`config.mk`:
```
export PLATFORM = asap7
export DESIGN_NAME = truth_table_scanner
export DESIGN_NICKNAME = d
export VERILOG_FILES = /design/src/rtl/truth_table_scanner.sv
export SDC_FILE = /design/constraint.sdc
export NUM_CORES = 1
export LEC_CHECK = 0
export BUFFER_PORTS_ARGS = -buffer_cell BUFx2_ASAP7_75t_R
export CORE_ASPECT_RATIO = 0.6
export CORE_MARGIN = 1
export CORE_UTILIZATION = 55
export CORNER = TC
export CTS_BUF_LIST = BUFx2_ASAP7_75t_R
export DETAILED_ROUTE_END_ITERATION = 12
export PLACE_DENSITY = 0.79
export SLEW_MARGIN = 20
export SYNTH_ARGS = -nofsm -noshare
export SYNTH_HDL_FRONTEND = slang
export SYNTH_SLANG_ARGS = --single-unit
```
`constraint.sdc`:
```
# times in ps, capacitances in fF
create_clock -name clk -period 855 [get_ports clk]
set_input_delay 0 -clock clk [delete_from_list [all_inputs] [get_ports clk]]
set_output_delay 0 -clock clk [all_outputs]
set_load 2 [all_outputs]
```
`src/rtl/truth_table_scanner.sv`:
```
// Exhaustive stimulus/capture stage for 3-input combinational blocks: walks {a,b,c}
// through 000..111, samples y at the end of each dwell and grades the captured table.
module truth_table_scanner #(
   parameter int unsigned DWELL = 5
) (
   input  logic       clk,
   input  logic       rst,
   input  logic       start,
   input  logic [7:0] expected,
   input  logic       y,
   output logic       a,
   output logic       b,
   output logic       c,
   output logic       busy,
   output logic       done,
   output logic       pass,
   output logic [7:0] tbl,
   output logic [3:0] err_cnt,
   output logic [2:0] first_fail,
   output logic [1:0] state_dbg
);

   // Handshake: start is a level request taken only on an edge where the FSM is in
   // IDLE (including the done cycle); while busy=1 it is ignored. done is a one-cycle
   // pulse and the result outputs hold until the next accepted start.
   typedef enum logic [1:0] {
      IDLE  = 2'd0,
      APPLY = 2'd1,
      CHECK = 2'd2
   } state_t;

   localparam logic [7:0] LAST = 8'(DWELL - 1);

   state_t     state;
   logic [2:0] idx;
   logic [7:0] cnt;
   logic [7:0] exp_q;
   logic [7:0] diff;
   logic [3:0] pop;
   logic [2:0] low;

   assign state_dbg = state;

   // Scanning downward leaves the lowest mismatching index in low.
   always_comb begin
      diff = tbl ^ exp_q;
      pop  = 4'd0;
      low  = 3'd0;
      for (int i = 7; i >= 0; i--) begin
         pop = pop + 4'(diff[i]);
         if (diff[i]) low = 3'(i);
      end
   end

   always_ff @(posedge clk) begin
      if (rst) begin
         state      <= IDLE;
         idx        <= 3'd0;
         cnt        <= 8'd0;
         exp_q      <= 8'd0;
         a          <= 1'b0;
         b          <= 1'b0;
         c          <= 1'b0;
         busy       <= 1'b0;
         done       <= 1'b0;
         pass       <= 1'b0;
         tbl        <= 8'd0;
         err_cnt    <= 4'd0;
         first_fail <= 3'd0;
      end else begin
         done <= 1'b0;
         case (state)
            IDLE: begin
               {a, b, c} <= 3'b000;
               if (start) begin
                  exp_q      <= expected;
                  tbl        <= 8'd0;
                  pass       <= 1'b0;
                  err_cnt    <= 4'd0;
                  first_fail <= 3'd0;
                  idx        <= 3'd0;
                  cnt        <= 8'd0;
                  busy       <= 1'b1;
                  state      <= APPLY;
               end
            end
            APPLY: begin
               if (cnt < LAST) begin
                  cnt <= cnt + 8'd1;
               end else begin
                  // Sample edge: capture y and present the next vector on the same edge.
                  tbl[idx] <= y;
                  cnt      <= 8'd0;
                  if (idx != 3'd7) begin
                     idx       <= idx + 3'd1;
                     {a, b, c} <= idx + 3'd1;
                  end else begin
                     {a, b, c} <= 3'b000;
                     state     <= CHECK;
                  end
               end
            end
            CHECK: begin
               pass       <= (diff == 8'd0);
               err_cnt    <= pop;
               first_fail <= low;
               done       <= 1'b1;
               busy       <= 1'b0;
               state      <= IDLE;
            end
            default: state <= IDLE;
         endcase
      end
   end

endmodule

```
=== Word level (Yosys, flattened, before mapping) ===
Index checks and enable logic that the tools add are counted.

* Register bits: 42
* Output and inout port bits: 23
* Input port bits: 12

* Mux-type cells: 41
* Add/sub/neg operators: 9
* Magnitude comparators: 3
* Bitwise gates (word level): 1
* Reductions and logical operators: 12
* Eq/ne operators: 7

{| class="wikitable"
|+ Operator list
! cell !! number
|-
| 3-bit two-way mux || 11
|-
| 8-bit one-hot mux with 2 select lines || 2
|-
| 8-bit two-way mux || 3
|-
| 4-bit by 1-bit adder with 4-bit output || 4
|-
| 3-bit one-hot mux with 2 select lines || 2
|-
| 1-bit two-way mux || 10
|-
| 1-bit one-hot mux with 2 select lines || 5
|-
| 8-bit by 1-bit adder with 8-bit output (second input constant) || 1
|-
| 8-bit bitwise mux || 1
|-
| 8-bit zero test || 1
|-
| 8-bit by 3-bit less-than comparator with 1-bit output (second input constant) || 1
|-
| 2-bit inequality test (second input constant) || 4
|-
| 4-bit one-hot mux with 2 select lines || 1
|-
| 2-bit AND reduction || 4
|-
| 8-bit bitwise XOR || 1
|-
| 2-bit two-way mux || 3
|-
| 3-bit AND reduction || 2
|-
| 3-bit by 1-bit adder with 4-bit output || 1
|-
| 3-bit by 4-bit less-than comparator with 1-bit output (second input constant) || 1
|-
| 4-bit two-way mux || 1
|-
| 2-bit one-hot mux with 2 select lines || 1
|-
| 4-bit AND reduction || 1
|-
| 2-bit nonzero test || 2
|-
| 2-bit by 1-bit adder with 3-bit output || 1
|-
| 9 further kinds || 9
|}

=== Longest topological paths before layout ===
Gate-level depths: netlist (run 1).

* Word-level depth: 10
* Mapped depth: 9
* Gate-level depth less buffers: 9

=== Worst setup path after synthesis (run 1) ===
No wires, ideal clock.

* Path type: flip-flop to flip-flop
* From: register tbl[1]
* To: register err_cnt[1]
* Cell stages (with the launch flop): 10
* Setup slack: 381.3 ps
* Data required time: 837.8 ps
* Period minus slack after synthesis: 473.7 ps
* Buffers on the path: 0
* Arrival: 456.5 ps
* Cell sequence: DFFHQNx1 XNOR2x1 FAx1 FAx1 FAx1 NAND2x1 FAx1 INVx1 OAI22x1 AND2x2

* Word-level cells in the longest chain between the ends: 4

{| class="wikitable"
|+ Ends and longest elaborated chain
! item !! line !! RTL
|-
| from (decl) || 17 || <nowiki>output logic [7:0] tbl,</nowiki>
|-
| from (signal, indexed assignment) || 92 || <nowiki>tbl[idx] <= y;</nowiki>
|-
| 8-bit bitwise XOR || 46 || <nowiki>diff = tbl ^ exp_q;</nowiki>
|-
| 4-bit by 1-bit adder with 4-bit output (2 in a row) || 50 || <nowiki>pop = pop + 4'(diff[i]);</nowiki>
|-
| 4-bit one-hot mux with 2 select lines || 72 || <nowiki>case (state)</nowiki>
|-
| to (signal assigned) || 105 || <nowiki>err_cnt <= pop;</nowiki>
|-
| to (decl) || 18 || <nowiki>output logic [3:0] err_cnt,</nowiki>
|}

Every way passes these cells.
A chain may end at the register's enable or synchronous reset.

=== Final worst setup path (run 1) ===
Ends and elaborated chain as after synthesis.

==> key figures, run 1 <==
Clocking
  – CTS root buffer: BUFx2
  – H-tree Lvls: 2
  – Total CTS buffers: 5
  – CTS clk-pin slew, worst paths: 37 ps
  – CTS Buffer Depth: 2
  – Clock latency on the worst-skew pair: 55 ps
  – CTS tree: built
  – Clk sinks: 37
  – Post-CTS Setup Inserts: 0

Final layout
  – Final Cell Area: 34.28 um^2
  – Most common cell after layout, fill and taps aside: BUFx2
  – Share of cells above drive strength 1: 42.86%
  – Area delta synth->final: 15.30%
  – Nets: 295
  – Most frequent cells in the layout: BUFx2 (61), DFFHQNx1 (37), INVx1 (32)
  – # diodes: 0
  – Fin cells: 320

Logic synthesis
  – Netlist cell types: 34
  – #FFs+latches synth: 37
  – YS warnings: 1
  – Top-area cell type share of the netlist area: 36.29%
  – Top area cells in the synthesized netlist: DFFHQNx1 (36%), OA211x2 (5.5%), NAND2x1 (5.0%), INVx1 (4.7%), XNOR2x2 (4.3%)
  – Mapped Cells: 229
  – Largest area contributor in the netlist: DFFHQNx1
  – Post-Syn Area per Cell: 0.1298 um^2
  – Synthesized cell area: 29.73 um^2
  – Sequential share of the synthesized area: 36.29%
  – Post-synthesis net count: 245

STA
  – Setup TNS: 0 ps
  – Setup Skew: 5.220 ps
  – Final hold vios: 0
  – Final period utilization: 60.18%
  – Achievable frequency: 1943 MHz
  – Final worst slack: 340.4 ps
  – Final Critical Period: 514.6 ps
  – Worst slew margin: 44.33%
  – Slew Viols, Final: 0
  – Slew @ Worst Pin: 178.1 ps
  – # setup viols final: 0
  – RSZ-0062 raised after global routing: false

Global routing
  – First-pass GRT wire length: 904 um
  – GRT Util Overall: 7.910%
  – Number of global-route vias before repair: 2022
  – Total grt overflow: 0
  – Largest net degree at the start of global routing: 31

Power and ir drop
  – Leak: 0.03030 uW
  – P per Cell Area: 2954 mW/mm^2
  – Design Power: 101.3 uW
  – Maximum vdd drop: 1.248 mV

Floorplanning
  – Die W: 11.49 um
  – Initial Util: 58.26%
  – I/O Pins: 35
  – Chip Height: 7.695 um
  – Core ar.: 51.03 um^2
  – Row Count: 20
  – Die footprint: 88.42 um^2

Hold path
  – Hold Path Stages: 4
  – HP Class: in2reg

Routing
  – Drt first-iter violations: 23
  – DR DRC count: 0
  – M2 wire length: 241 um
  – Drt pass-1 iters: 3
  – Post-DRT Antenna Nets: 0
  – M4 wire length: 60 um
  – M3 routed WL: 239 um
  – Drt total wl: 555 um
  – Vias post-DR: 2210
  – DR vias/cell: 6.906
  – Avg WL per Cell: 1.734 um

Worst setup path
  – CP Launch Type: flip-flop
  – Critical Path RT: 898 ps
  – WP data arrival: 557 ps
  – Number of cells on the worst reg-to-reg path: 9
  – Maximum fanout along the worst path: 4
  – R2R Setup Slk: 340 ps
  – Critical path type: reg2reg
  – CP Capture Type: flip-flop

Place
  – Post-DP HPWL: 402.4 um
  – Inst Count DP: 290
  – Dpl cell area: 32.11 um^2
  – GPL Wtd Cong: 0.5584
  – I/O Buffers: 34
  – DP Worst Slack: 344.7 ps

Job
  – Max Cap Violations: 0

Run status
  – Status: complete, no violations
## per-stage QoR
step                      hold WS, ps  util [%]
after floorplan                 19.40         -
after global placement          35.77     62.91
after detailed placement        35.83     62.91
after CTS                       3.558     67.17
after global routing            1.818     67.17
final                           4.830     67.17
## logic make-up after synthesis
group / count (synthesis) / synth area share (%)
DFF: 37 / 36.29
buffers and inverters: 50 / 9.956
xor gates and xnor gates: 14 / 7.700
AOI/OAI and AO/OA: 58 / 22.36
and+or+nand+nor: 65 / 20.50
adders and majority gates: 5 / 3.188
## critical path, cell delays in order (launching register included)
cell and delay (ps):
DFFHQNx1 70, XNOR2x1 37, FAx1 75, FAx1 92, FAx1 79, NAND2x1 40, FAx1 54, INVx1 16
OAI22x1 16, AND2x2 24
## path summary, 6_finish.rpt
kind,to,from
worst max-delay path,err_cnt[1]$_SDFFE_PP0P_,tbl[1]$_SDFFE_PP0P_
worst min-delay path,exp_q[4]$_SDFFE_PP0P_,expected[4]
worst max register to register,err_cnt[1]$_SDFFE_PP0P_,tbl[1]$_SDFFE_PP0P_
worst min register to register,cnt[0]$_SDFFE_PP0P_,cnt[0]$_SDFFE_PP0P_
## cell usage after synthesis
| master | n |
|---|---|
| OR2x2 | 1 |
| XNOR2x2 | 8 |
| OR4x1 | 2 |
| OA21x2 | 8 |
| DFFHQNx1 | 37 |
| BUFx6f | 3 |
| AOI21x1 | 2 |
| OR5x1 | 3 |
| AND4x1 | 4 |
| AO21x1 | 14 |
| AOI211x1 | 4 |
| MAJx2 | 1 |
| NAND2x1 | 17 |
| AND3x1 | 5 |
| OA211x2 | 14 |
| INVx2 | 5 |
| AO22x2 | 2 |
| OAI22x1 | 4 |
| NOR2x1 | 10 |
| AND2x2 | 11 |
| BUFx2 | 5 |
| BUFx4f | 1 |
| FAx1 | 4 |
| XNOR2x1 | 3 |
| NAND2x2 | 1 |
| AND2x4 | 1 |
| BUFx3 | 4 |
| OR3x1 | 7 |
| XOR2x2 | 3 |
| OAI21x1 | 3 |
| NOR2x2 | 1 |
| INVx1 | 32 |
| AND5x1 | 2 |
| AO32x1 | 7 |
## routing by layer
metal	GRT usage (%)	vias to the layer above	share of wire, %
M6	0	0	0
M2	18.81	1183	43
M1	-	860	-
M5	2.163	0	2.7
M4	3.007	26	11
M3	14.67	141	43
M7	0	-	0
## power breakdown
part | switching [uW] | total, uW | internal, uW | leakage (uW)
clock | 18.3 | 25.6 | 7.25 | 0.000546
sequential | 1.57 | 53.8 | 52.3 | 0.00818
combinational | 11.2 | 21.8 | 10.6 | 0.0216
total | 31.1 | 101 | 70.2 | 0.0303
## sequential cells by signal, indices dropped and copies added (netlist names)
register    flops
state_dbg       2
err_cnt         4
busy            1
idx             3
a               1
pass            1
first_fail      3
done            1
tbl             8
cnt             3
b               1
c               1
exp_q           8
## area by class of cell
| class | instances | area (um^2) |
|---|---|---|
| Sequential cell | 37 | 10.79 |
| Tap cell | 40 | 1.166 |
| Fill cell | 272 | 16.75 |
| Inverter | 37 | 1.691 |
| Clock buffer | 5 | 0.3645 |
| Multi-Input combinational cell | 142 | 15.98 |
| Clock inverter | 3 | 0.2041 |
| Timing Repair Buffer | 56 | 4.082 |
## what timing repair did
action / 4_1_cts / 5_1_grt
setup endpoints to repair: 0 / 0
gates resized for setup: 0 / 0
endpoints found under the hold margin: 21 / 0
hold buffers: 22 / 0
Note: power is estimated with default switching activity, not from simulation.
==> run 2, diff against run 1 <==
Clock period 855 ps to 510 ps, I/O delays scaled along.
==> key figures, run 2 (synthesized netlist as in run 1, its figures left out) <==
Run status
  – Status: complete, no violations (unchanged)

Power and ir drop
  – Maximum vdd drop: 1.991 mV (was 1.248 mV)
  – P per Cell Area: 4984 mW/mm^2 (was 2954 mW/mm^2)
  – Leak: 0.03070 uW (was 0.03030 uW)

Floorplanning
  – Die footprint: 88.42 um^2 (unchanged)
  – Core ar.: 51.03 um^2 (unchanged)
  – I/O Pins: 35 (unchanged)
  – Initial Util: 58.26% (unchanged)
  – Chip Height: 7.695 um (unchanged)
  – Die W: 11.49 um (unchanged)
  – Row Count: 20 (unchanged)

STA
  – Slew Viols, Final: 0 (unchanged)
  – Slew @ Worst Pin: 139.5 ps (was 178.1 ps)
  – Worst slew margin: 56.40% (was 44.33%)
  – Achievable frequency: 2031 MHz (was 1943 MHz)
  – Final worst slack: 17.61 ps (was 340.4 ps)
  – Final hold vios: 0 (unchanged)
  – Setup Skew: 5.396 ps (was 5.220 ps)
  – Setup TNS: 0 ps (unchanged)
  – # setup viols final: 0 (unchanged)
  – Final period utilization: 96.55% (was 60.18%)
  – Final Critical Period: 492.4 ps (was 514.6 ps)
  – RSZ-0062 raised after global routing: false (unchanged)

Worst setup path
  – Critical path type: reg2reg (unchanged)
  – CP Launch Type: flip-flop (unchanged)
  – WP data arrival: 537 ps (was 557 ps)
  – Number of cells on the worst reg-to-reg path: 9 (unchanged)
  – Critical Path RT: 554 ps (was 898 ps)
  – CP Capture Type: flip-flop (unchanged)
  – Reg-to-Reg End: err_cnt[1]$_SDFFE_PP0P_ (unchanged)
  – Critical path startpoint: tbl[1]$_SDFFE_PP0P_ (unchanged)
  – Maximum fanout along the worst path: 4 (unchanged)
  – R2R Setup Slk: 18 ps (was 340 ps)
  – Worst r2r src: tbl[1]$_SDFFE_PP0P_ (unchanged)

Hold path
  – Min-delay src: start (was expected[4])
  – Hold Path Stages: 4 (unchanged)
  – Hold worst-path end: cnt[0]$_SDFFE_PP0P_ (was exp_q[4]$_SDFFE_PP0P_)
  – HP Class: in2reg (unchanged)

Place
  – Dpl cell area: 32.28 um^2 (was 32.11 um^2)
  – GPL Wtd Cong: 0.5560 (was 0.5584)
  – DP Worst Slack: 13.35 ps (was 344.7 ps)
  – Post-DP HPWL: 400.2 um (was 402.4 um)
  – I/O Buffers: 34 (unchanged)

Global routing
  – Largest net degree at the start of global routing: 17 (was 31)
  – M2 Track Usage GR: 19.77% (was 18.81%)
  – Grt M4 use: 3.142% (was 3.007%)
  – M3 Use GR: 13.14% (was 14.67%)
  – Total grt overflow: 0 (unchanged)
  – Number of global-route vias before repair: 1955 (was 2022)
  – GRT Util Overall: 7.719% (was 7.910%)
  – Gr busiest metal: M2 (unchanged)
  – First-pass GRT wire length: 877 um (was 904 um)

Clocking
  – Clk sinks: 37 (unchanged)
  – H-tree Lvls: 2 (unchanged)
  – CTS clk-pin slew, worst paths: 38 ps (was 37 ps)
  – CTS root buffer: BUFx2 (unchanged)
  – Clock latency on the worst-skew pair: 55 ps (about the same)
  – CTS tree: built (unchanged)
  – CTS Buffer Depth: 2 (unchanged)
  – Total CTS buffers: 5 (unchanged)

Final layout
  – Final Cell Area: 34.55 um^2 (was 34.28 um^2)
  – Most frequent cells in the layout: BUFx2 (61), DFFHQNx1 (37), INVx1 (32) (unchanged)
  – Share of cells above drive strength 1: 43.46% (was 42.86%)
  – Regs by FF count: exp_q: 8 flops, tbl: 8 flops, err_cnt: 4 flops (unchanged)
  – Area delta synth->final: 16.23% (was 15.30%)
  – Fillers: 274 (was 272)
  – Most common cell after layout, fill and taps aside: BUFx2 (unchanged)
  – Nets: 298 (was 295)
  – # diodes: 0 (unchanged)

Routing
  – Avg WL per Cell: 1.678 um (was 1.734 um)
  – Post-DRT Antenna Nets: 0 (unchanged)
  – DR vias/cell: 6.647 (was 6.906)
  – DR DRC count: 0 (unchanged)
  – Drt total wl: 542 um (was 555 um)
  – Drt first-iter violations: 57 (was 23)
  – Drt pass-1 iters: 4 (was 3)
  – Vias post-DR: 2147 (was 2210)

Job
  – Max Cap Violations: 0 (unchanged)
-- run 2: cell count changes in the layout (fill, tap and decap cells not counted), sizes merged --
cell / before / now
BUF: 61 / 64
-- run 2: critical path: stages (launching register included) --
cell and delay [ps]:
DFFHQNx1 71, XNOR2x1 37, FAx1 67, FAx1 91
FAx1 74, NAND2x1 33, FAx1 53, INVx1 16
OAI22x1 15, AND2x2 23
-- run 2: worst max path at each step --
stage	cells past startpoint	slack, ps	end
CTS	9	10	err_cnt[1]$_SDFFE_PP0P_
global route	9	0.3	err_cnt[1]$_SDFFE_PP0P_
floorplan	9	36	err_cnt[1]$_SDFFE_PP0P_
detailed placement	9	13	err_cnt[1]$_SDFFE_PP0P_
finish	9	18	err_cnt[1]$_SDFFE_PP0P_
global placement	9	27	err_cnt[1]$_SDFFE_PP0P_
-- run 2: through the flow --
stage               util (%)  hold slack, ps  instances  power (uW)
finish                 67.71           4.114        323       172.2
global route           67.71           2.167        323       176.7
CTS                    67.54           2.104        322       172.2
detailed placement     63.26           35.95        292       129.7
global placement       63.26           35.78        292       129.4
floorplan                  -           19.40        229       124.6
-- run 2: routing by layer --
metal	vias to the layer above	wire, um
M3	122	227
M1	867	-
M2	1130	243
M5	0	16
M7	-	0
M4	28	55
M6	0	0
-- run 2: cell type report --
| class | instances | area, um^2 | share of cell area [%] |
|---|---|---|---|
| timing repair buffer | 59 | 4.345 | 12.57 |
| tap | 40 | 1.166 | 3.376 |
| sequential | 37 | 10.79 | 31.22 |
| inverter | 37 | 1.691 | 4.895 |
| clock buffer | 5 | 0.3645 | 1.055 |
| clock inverter | 3 | 0.2187 | 0.6329 |
| multi-input combinational | 142 | 15.98 | 46.24 |
-- run 2: report_power, final --
part,internal (uW),switching (uW),total (uW)
clock network,12.3,30.6,42.9
logic,19.8,19.2,39.0
registers,87.6,2.62,90.3
-- run 2: what timing repair did --
action	CTS	global route
setup endpoints to repair	0	2
resized for setup	0	0
hold buffers	22	0
endpoints found under the hold margin	21	0
setup buffers	0	1
==> run 3, diff against run 2 <==
Settings changed: HOLD_SLACK_MARGIN set to 10.0.
==> key figures, run 3 (synthesized netlist as in run 1, its figures left out) <==
Run status
  – Status: complete, no violations (unchanged)

Clocking
  – CTS Buffer Depth: 2 (unchanged)
  – Clk sinks: 37 (unchanged)
  – CTS clk-pin slew, worst paths: 37 ps (was 38 ps)
  – H-tree Lvls: 2 (unchanged)
  – CTS tree: built (unchanged)
  – Post-CTS sizing: 0 (unchanged)
  – Total CTS buffers: 5 (unchanged)
  – CTS root buffer: BUFx2 (unchanged)
  – Clock latency on the worst-skew pair: 55 ps (about the same)

STA
  – RSZ-0062 raised after global routing: false (unchanged)
  – Final Critical Period: 496.2 ps (was 492.4 ps)
  – Slew @ Worst Pin: 139.6 ps (was 139.5 ps)
  – Final hold vios: 0 (unchanged)
  – # setup viols final: 0 (unchanged)
  – Achievable frequency: 2015 MHz (was 2031 MHz)
  – Setup Skew: 4.896 ps (was 5.396 ps)
  – Setup TNS: 0 ps (unchanged)
  – Worst slew margin: 56.38% (was 56.40%)
  – Slew Viols, Final: 0 (unchanged)
  – Hold Slack: 11.58 ps (was 4.114 ps)
  – Final period utilization: 97.29% (was 96.55%)

Power and ir drop
  – Int Pwr: 120.9 uW (was 119.7 uW)
  – Leak: 0.03151 uW (was 0.03070 uW)
  – Logic pwr share: 23.4% (was 22.7%)
  – Net Sw Frac: 30.48% (was 30.47%)
  – P_sw: 53.04 uW (was 52.47 uW)
  – Maximum vdd drop: 2.001 mV (was 1.991 mV)
  – Seq pwr share: 51.9% (was 52.4%)
  – Clock power frac: 24.7% (was 24.9%)
  – P per Cell Area: 4941 mW/mm^2 (was 4984 mW/mm^2)

Final layout
  – # diodes: 0 (unchanged)
  – Nets: 307 (was 298)
  – Share of cells above drive strength 1: 45.21% (was 43.46%)
  – Regs by FF count: exp_q: 8 flops, tbl: 8 flops, err_cnt: 4 flops (unchanged)
  – Fillers: 267 (was 274)
  – Fin cells: 332 (was 323)
  – Most frequent cells in the layout: BUFx2 (70), DFFHQNx1 (37), INVx1 (32) (was BUFx2 (61), DFFHQNx1 (37), INVx1 (32))
  – Area delta synth->final: 18.44% (was 16.23%)
  – Most common cell after layout, fill and taps aside: BUFx2 (unchanged)

Worst setup path
  – Most common cell on crit path: FAx1 (unchanged)
  – CP cell instances: XNOR2x1 -> FAx1 -> FAx1 -> FAx1 -> NAND2x1 -> FAx1 -> INVx1 -> OAI22x1 -> AND2x2 (unchanged)
  – CP delay by family, top: adder cells (unchanged)
  – CP Launch Type: flip-flop (unchanged)
  – Critical Path RT: 555 ps (was 554 ps)
  – Maximum fanout along the worst path: 4 (unchanged)
  – Slowest cell on the critical path: FAx1 (unchanged)
  – Critical path depth: 9 (unchanged)
  – Setup crit end: err_cnt[1]$_SDFFE_PP0P_ (unchanged)
  – Reg-to-Reg End: err_cnt[1]$_SDFFE_PP0P_ (unchanged)
  – Critical path startpoint: tbl[1]$_SDFFE_PP0P_ (unchanged)
  – WP data arrival: 541 ps (was 537 ps)
  – Worst r2r src: tbl[1]$_SDFFE_PP0P_ (unchanged)
  – Number of cells on the worst reg-to-reg path: 9 (unchanged)
  – CP max stage delay: 93 ps (was 91 ps)
  – R2R Setup Slk: 14 ps (was 18 ps)
  – CP Capture Type: flip-flop (unchanged)
  – CP Buf/Inv Count: 1 (unchanged)
  – Critical path type: reg2reg (unchanged)

Place
  – GPL Wtd Cong: 0.5560 (unchanged)
  – Inst Count DP: 292 (unchanged)
  – Post-DP HPWL: 400.2 um (unchanged)
  – I/O Buffers: 34 (unchanged)

Floorplanning
  – Core ar.: 51.03 um^2 (unchanged)
  – Chip Height: 7.695 um (unchanged)
  – Initial Util: 58.26% (unchanged)
  – Die W: 11.49 um (unchanged)
  – I/O Pins: 35 (unchanged)
  – Row Count: 20 (unchanged)
  – Die footprint: 88.42 um^2 (unchanged)

Routing
  – M4 wire length: 64 um (was 55 um)
  – Vias post-DR: 2222 (was 2147)
  – DR DRC count: 0 (unchanged)
  – Drt total wl: 552 um (was 542 um)
  – Drt first-iter violations: 43 (was 57)
  – DR vias/cell: 6.693 (was 6.647)
  – Avg WL per Cell: 1.663 um (was 1.678 um)
  – Post-DRT Antenna Nets: 0 (unchanged)
  – M3 routed WL: 235 um (was 227 um)
  – M2 wire length: 237 um (was 243 um)
  – Drt pass-1 iters: 3 (was 4)

Hold path
  – HP Class: in2reg (unchanged)
  – Hold Path Stages: 5 (was 4)

Global routing
  – Total grt overflow: 0 (unchanged)
  – Number of global-route vias before repair: 1988 (was 1955)
  – First-pass GRT wire length: 887 um (was 877 um)
  – Largest net degree at the start of global routing: 17 (unchanged)
  – GRT Util Overall: 7.808% (was 7.719%)

Job
  – Max Cap Violations: 0 (unchanged)
run 3: area by class of cell:
| cell class | count | area [um^2] | share of cell area, % |
|---|---|---|---|
| well taps | 40 | 1.166 | 3.313 |
| repair buffers | 68 | 5.001 | 14.20 |
| clock buffers | 5 | 0.3645 | 1.035 |
| clock inverters | 3 | 0.2187 | 0.6211 |
| multi-input cells | 142 | 15.98 | 45.38 |
| flip-flops and latches | 37 | 10.79 | 30.64 |
| inverters | 37 | 1.691 | 4.803 |
run 3: stage by stage:
step / instance area, um^2 / worst slack (ps) / utilization (%) / power, uW
floorplan: 29.73 / 36.31 / - / 124.6
global placement: 32.28 / 26.62 / 63.26 / 129.4
detailed placement: 32.28 / 13.35 / 63.26 / 129.7
CTS: 35.12 / 9.512 / 68.83 / 173.8
global route: 35.21 / 0.3471 / 69.00 / 178.4
finish: 35.21 / 13.83 / 69.00 / 174.0
run 3: metal layers:
metal	global-route usage, %	part of all wire, %
M7	0	0
M6	0	0
M5	1.770	2.5
M4	3.142	12
M3	13.76	43
M2	19.53	43
run 3: timing repair:
item                                   in CTS  in global routing
setup buffers                               0                  1
hold buffers                               31                  0
setup endpoints to repair                   0                  2
endpoints found under the hold margin      31                  0
run 3: worst min-delay path, cell delays in order:
cell	delay (ps)
BUFx2	15
BUFx2	18
AND4x1	18
AND4x1	17
AO21x1	17
run 3: power groups by stage:
stage,logic [uW],registers (uW),clock network (uW)
3_3_place_gp,35.4,94.0,0
6_report,40.7,90.3,43.0
2_1_floorplan,31.5,93.1,0
3_5_place_dp,35.6,94.1,0
4_1_cts,40.0,90.3,43.5
5_1_grt,42.5,90.3,45.6
run 3: worst min-delay path by stage:
stage	endpoint	slack, ps	startpoint
after global routing	tbl[1]$_SDFFE_PP0P_	11	y
after floorplan	exp_q[0]$_SDFFE_PP0P_	19	expected[0]
after global placement	exp_q[4]$_SDFFE_PP0P_	36	expected[4]
final	tbl[1]$_SDFFE_PP0P_	12	y
after CTS	tbl[1]$_SDFFE_PP0P_	12	y
after detailed placement	exp_q[6]$_SDFFE_PP0P_	36	expected[6]
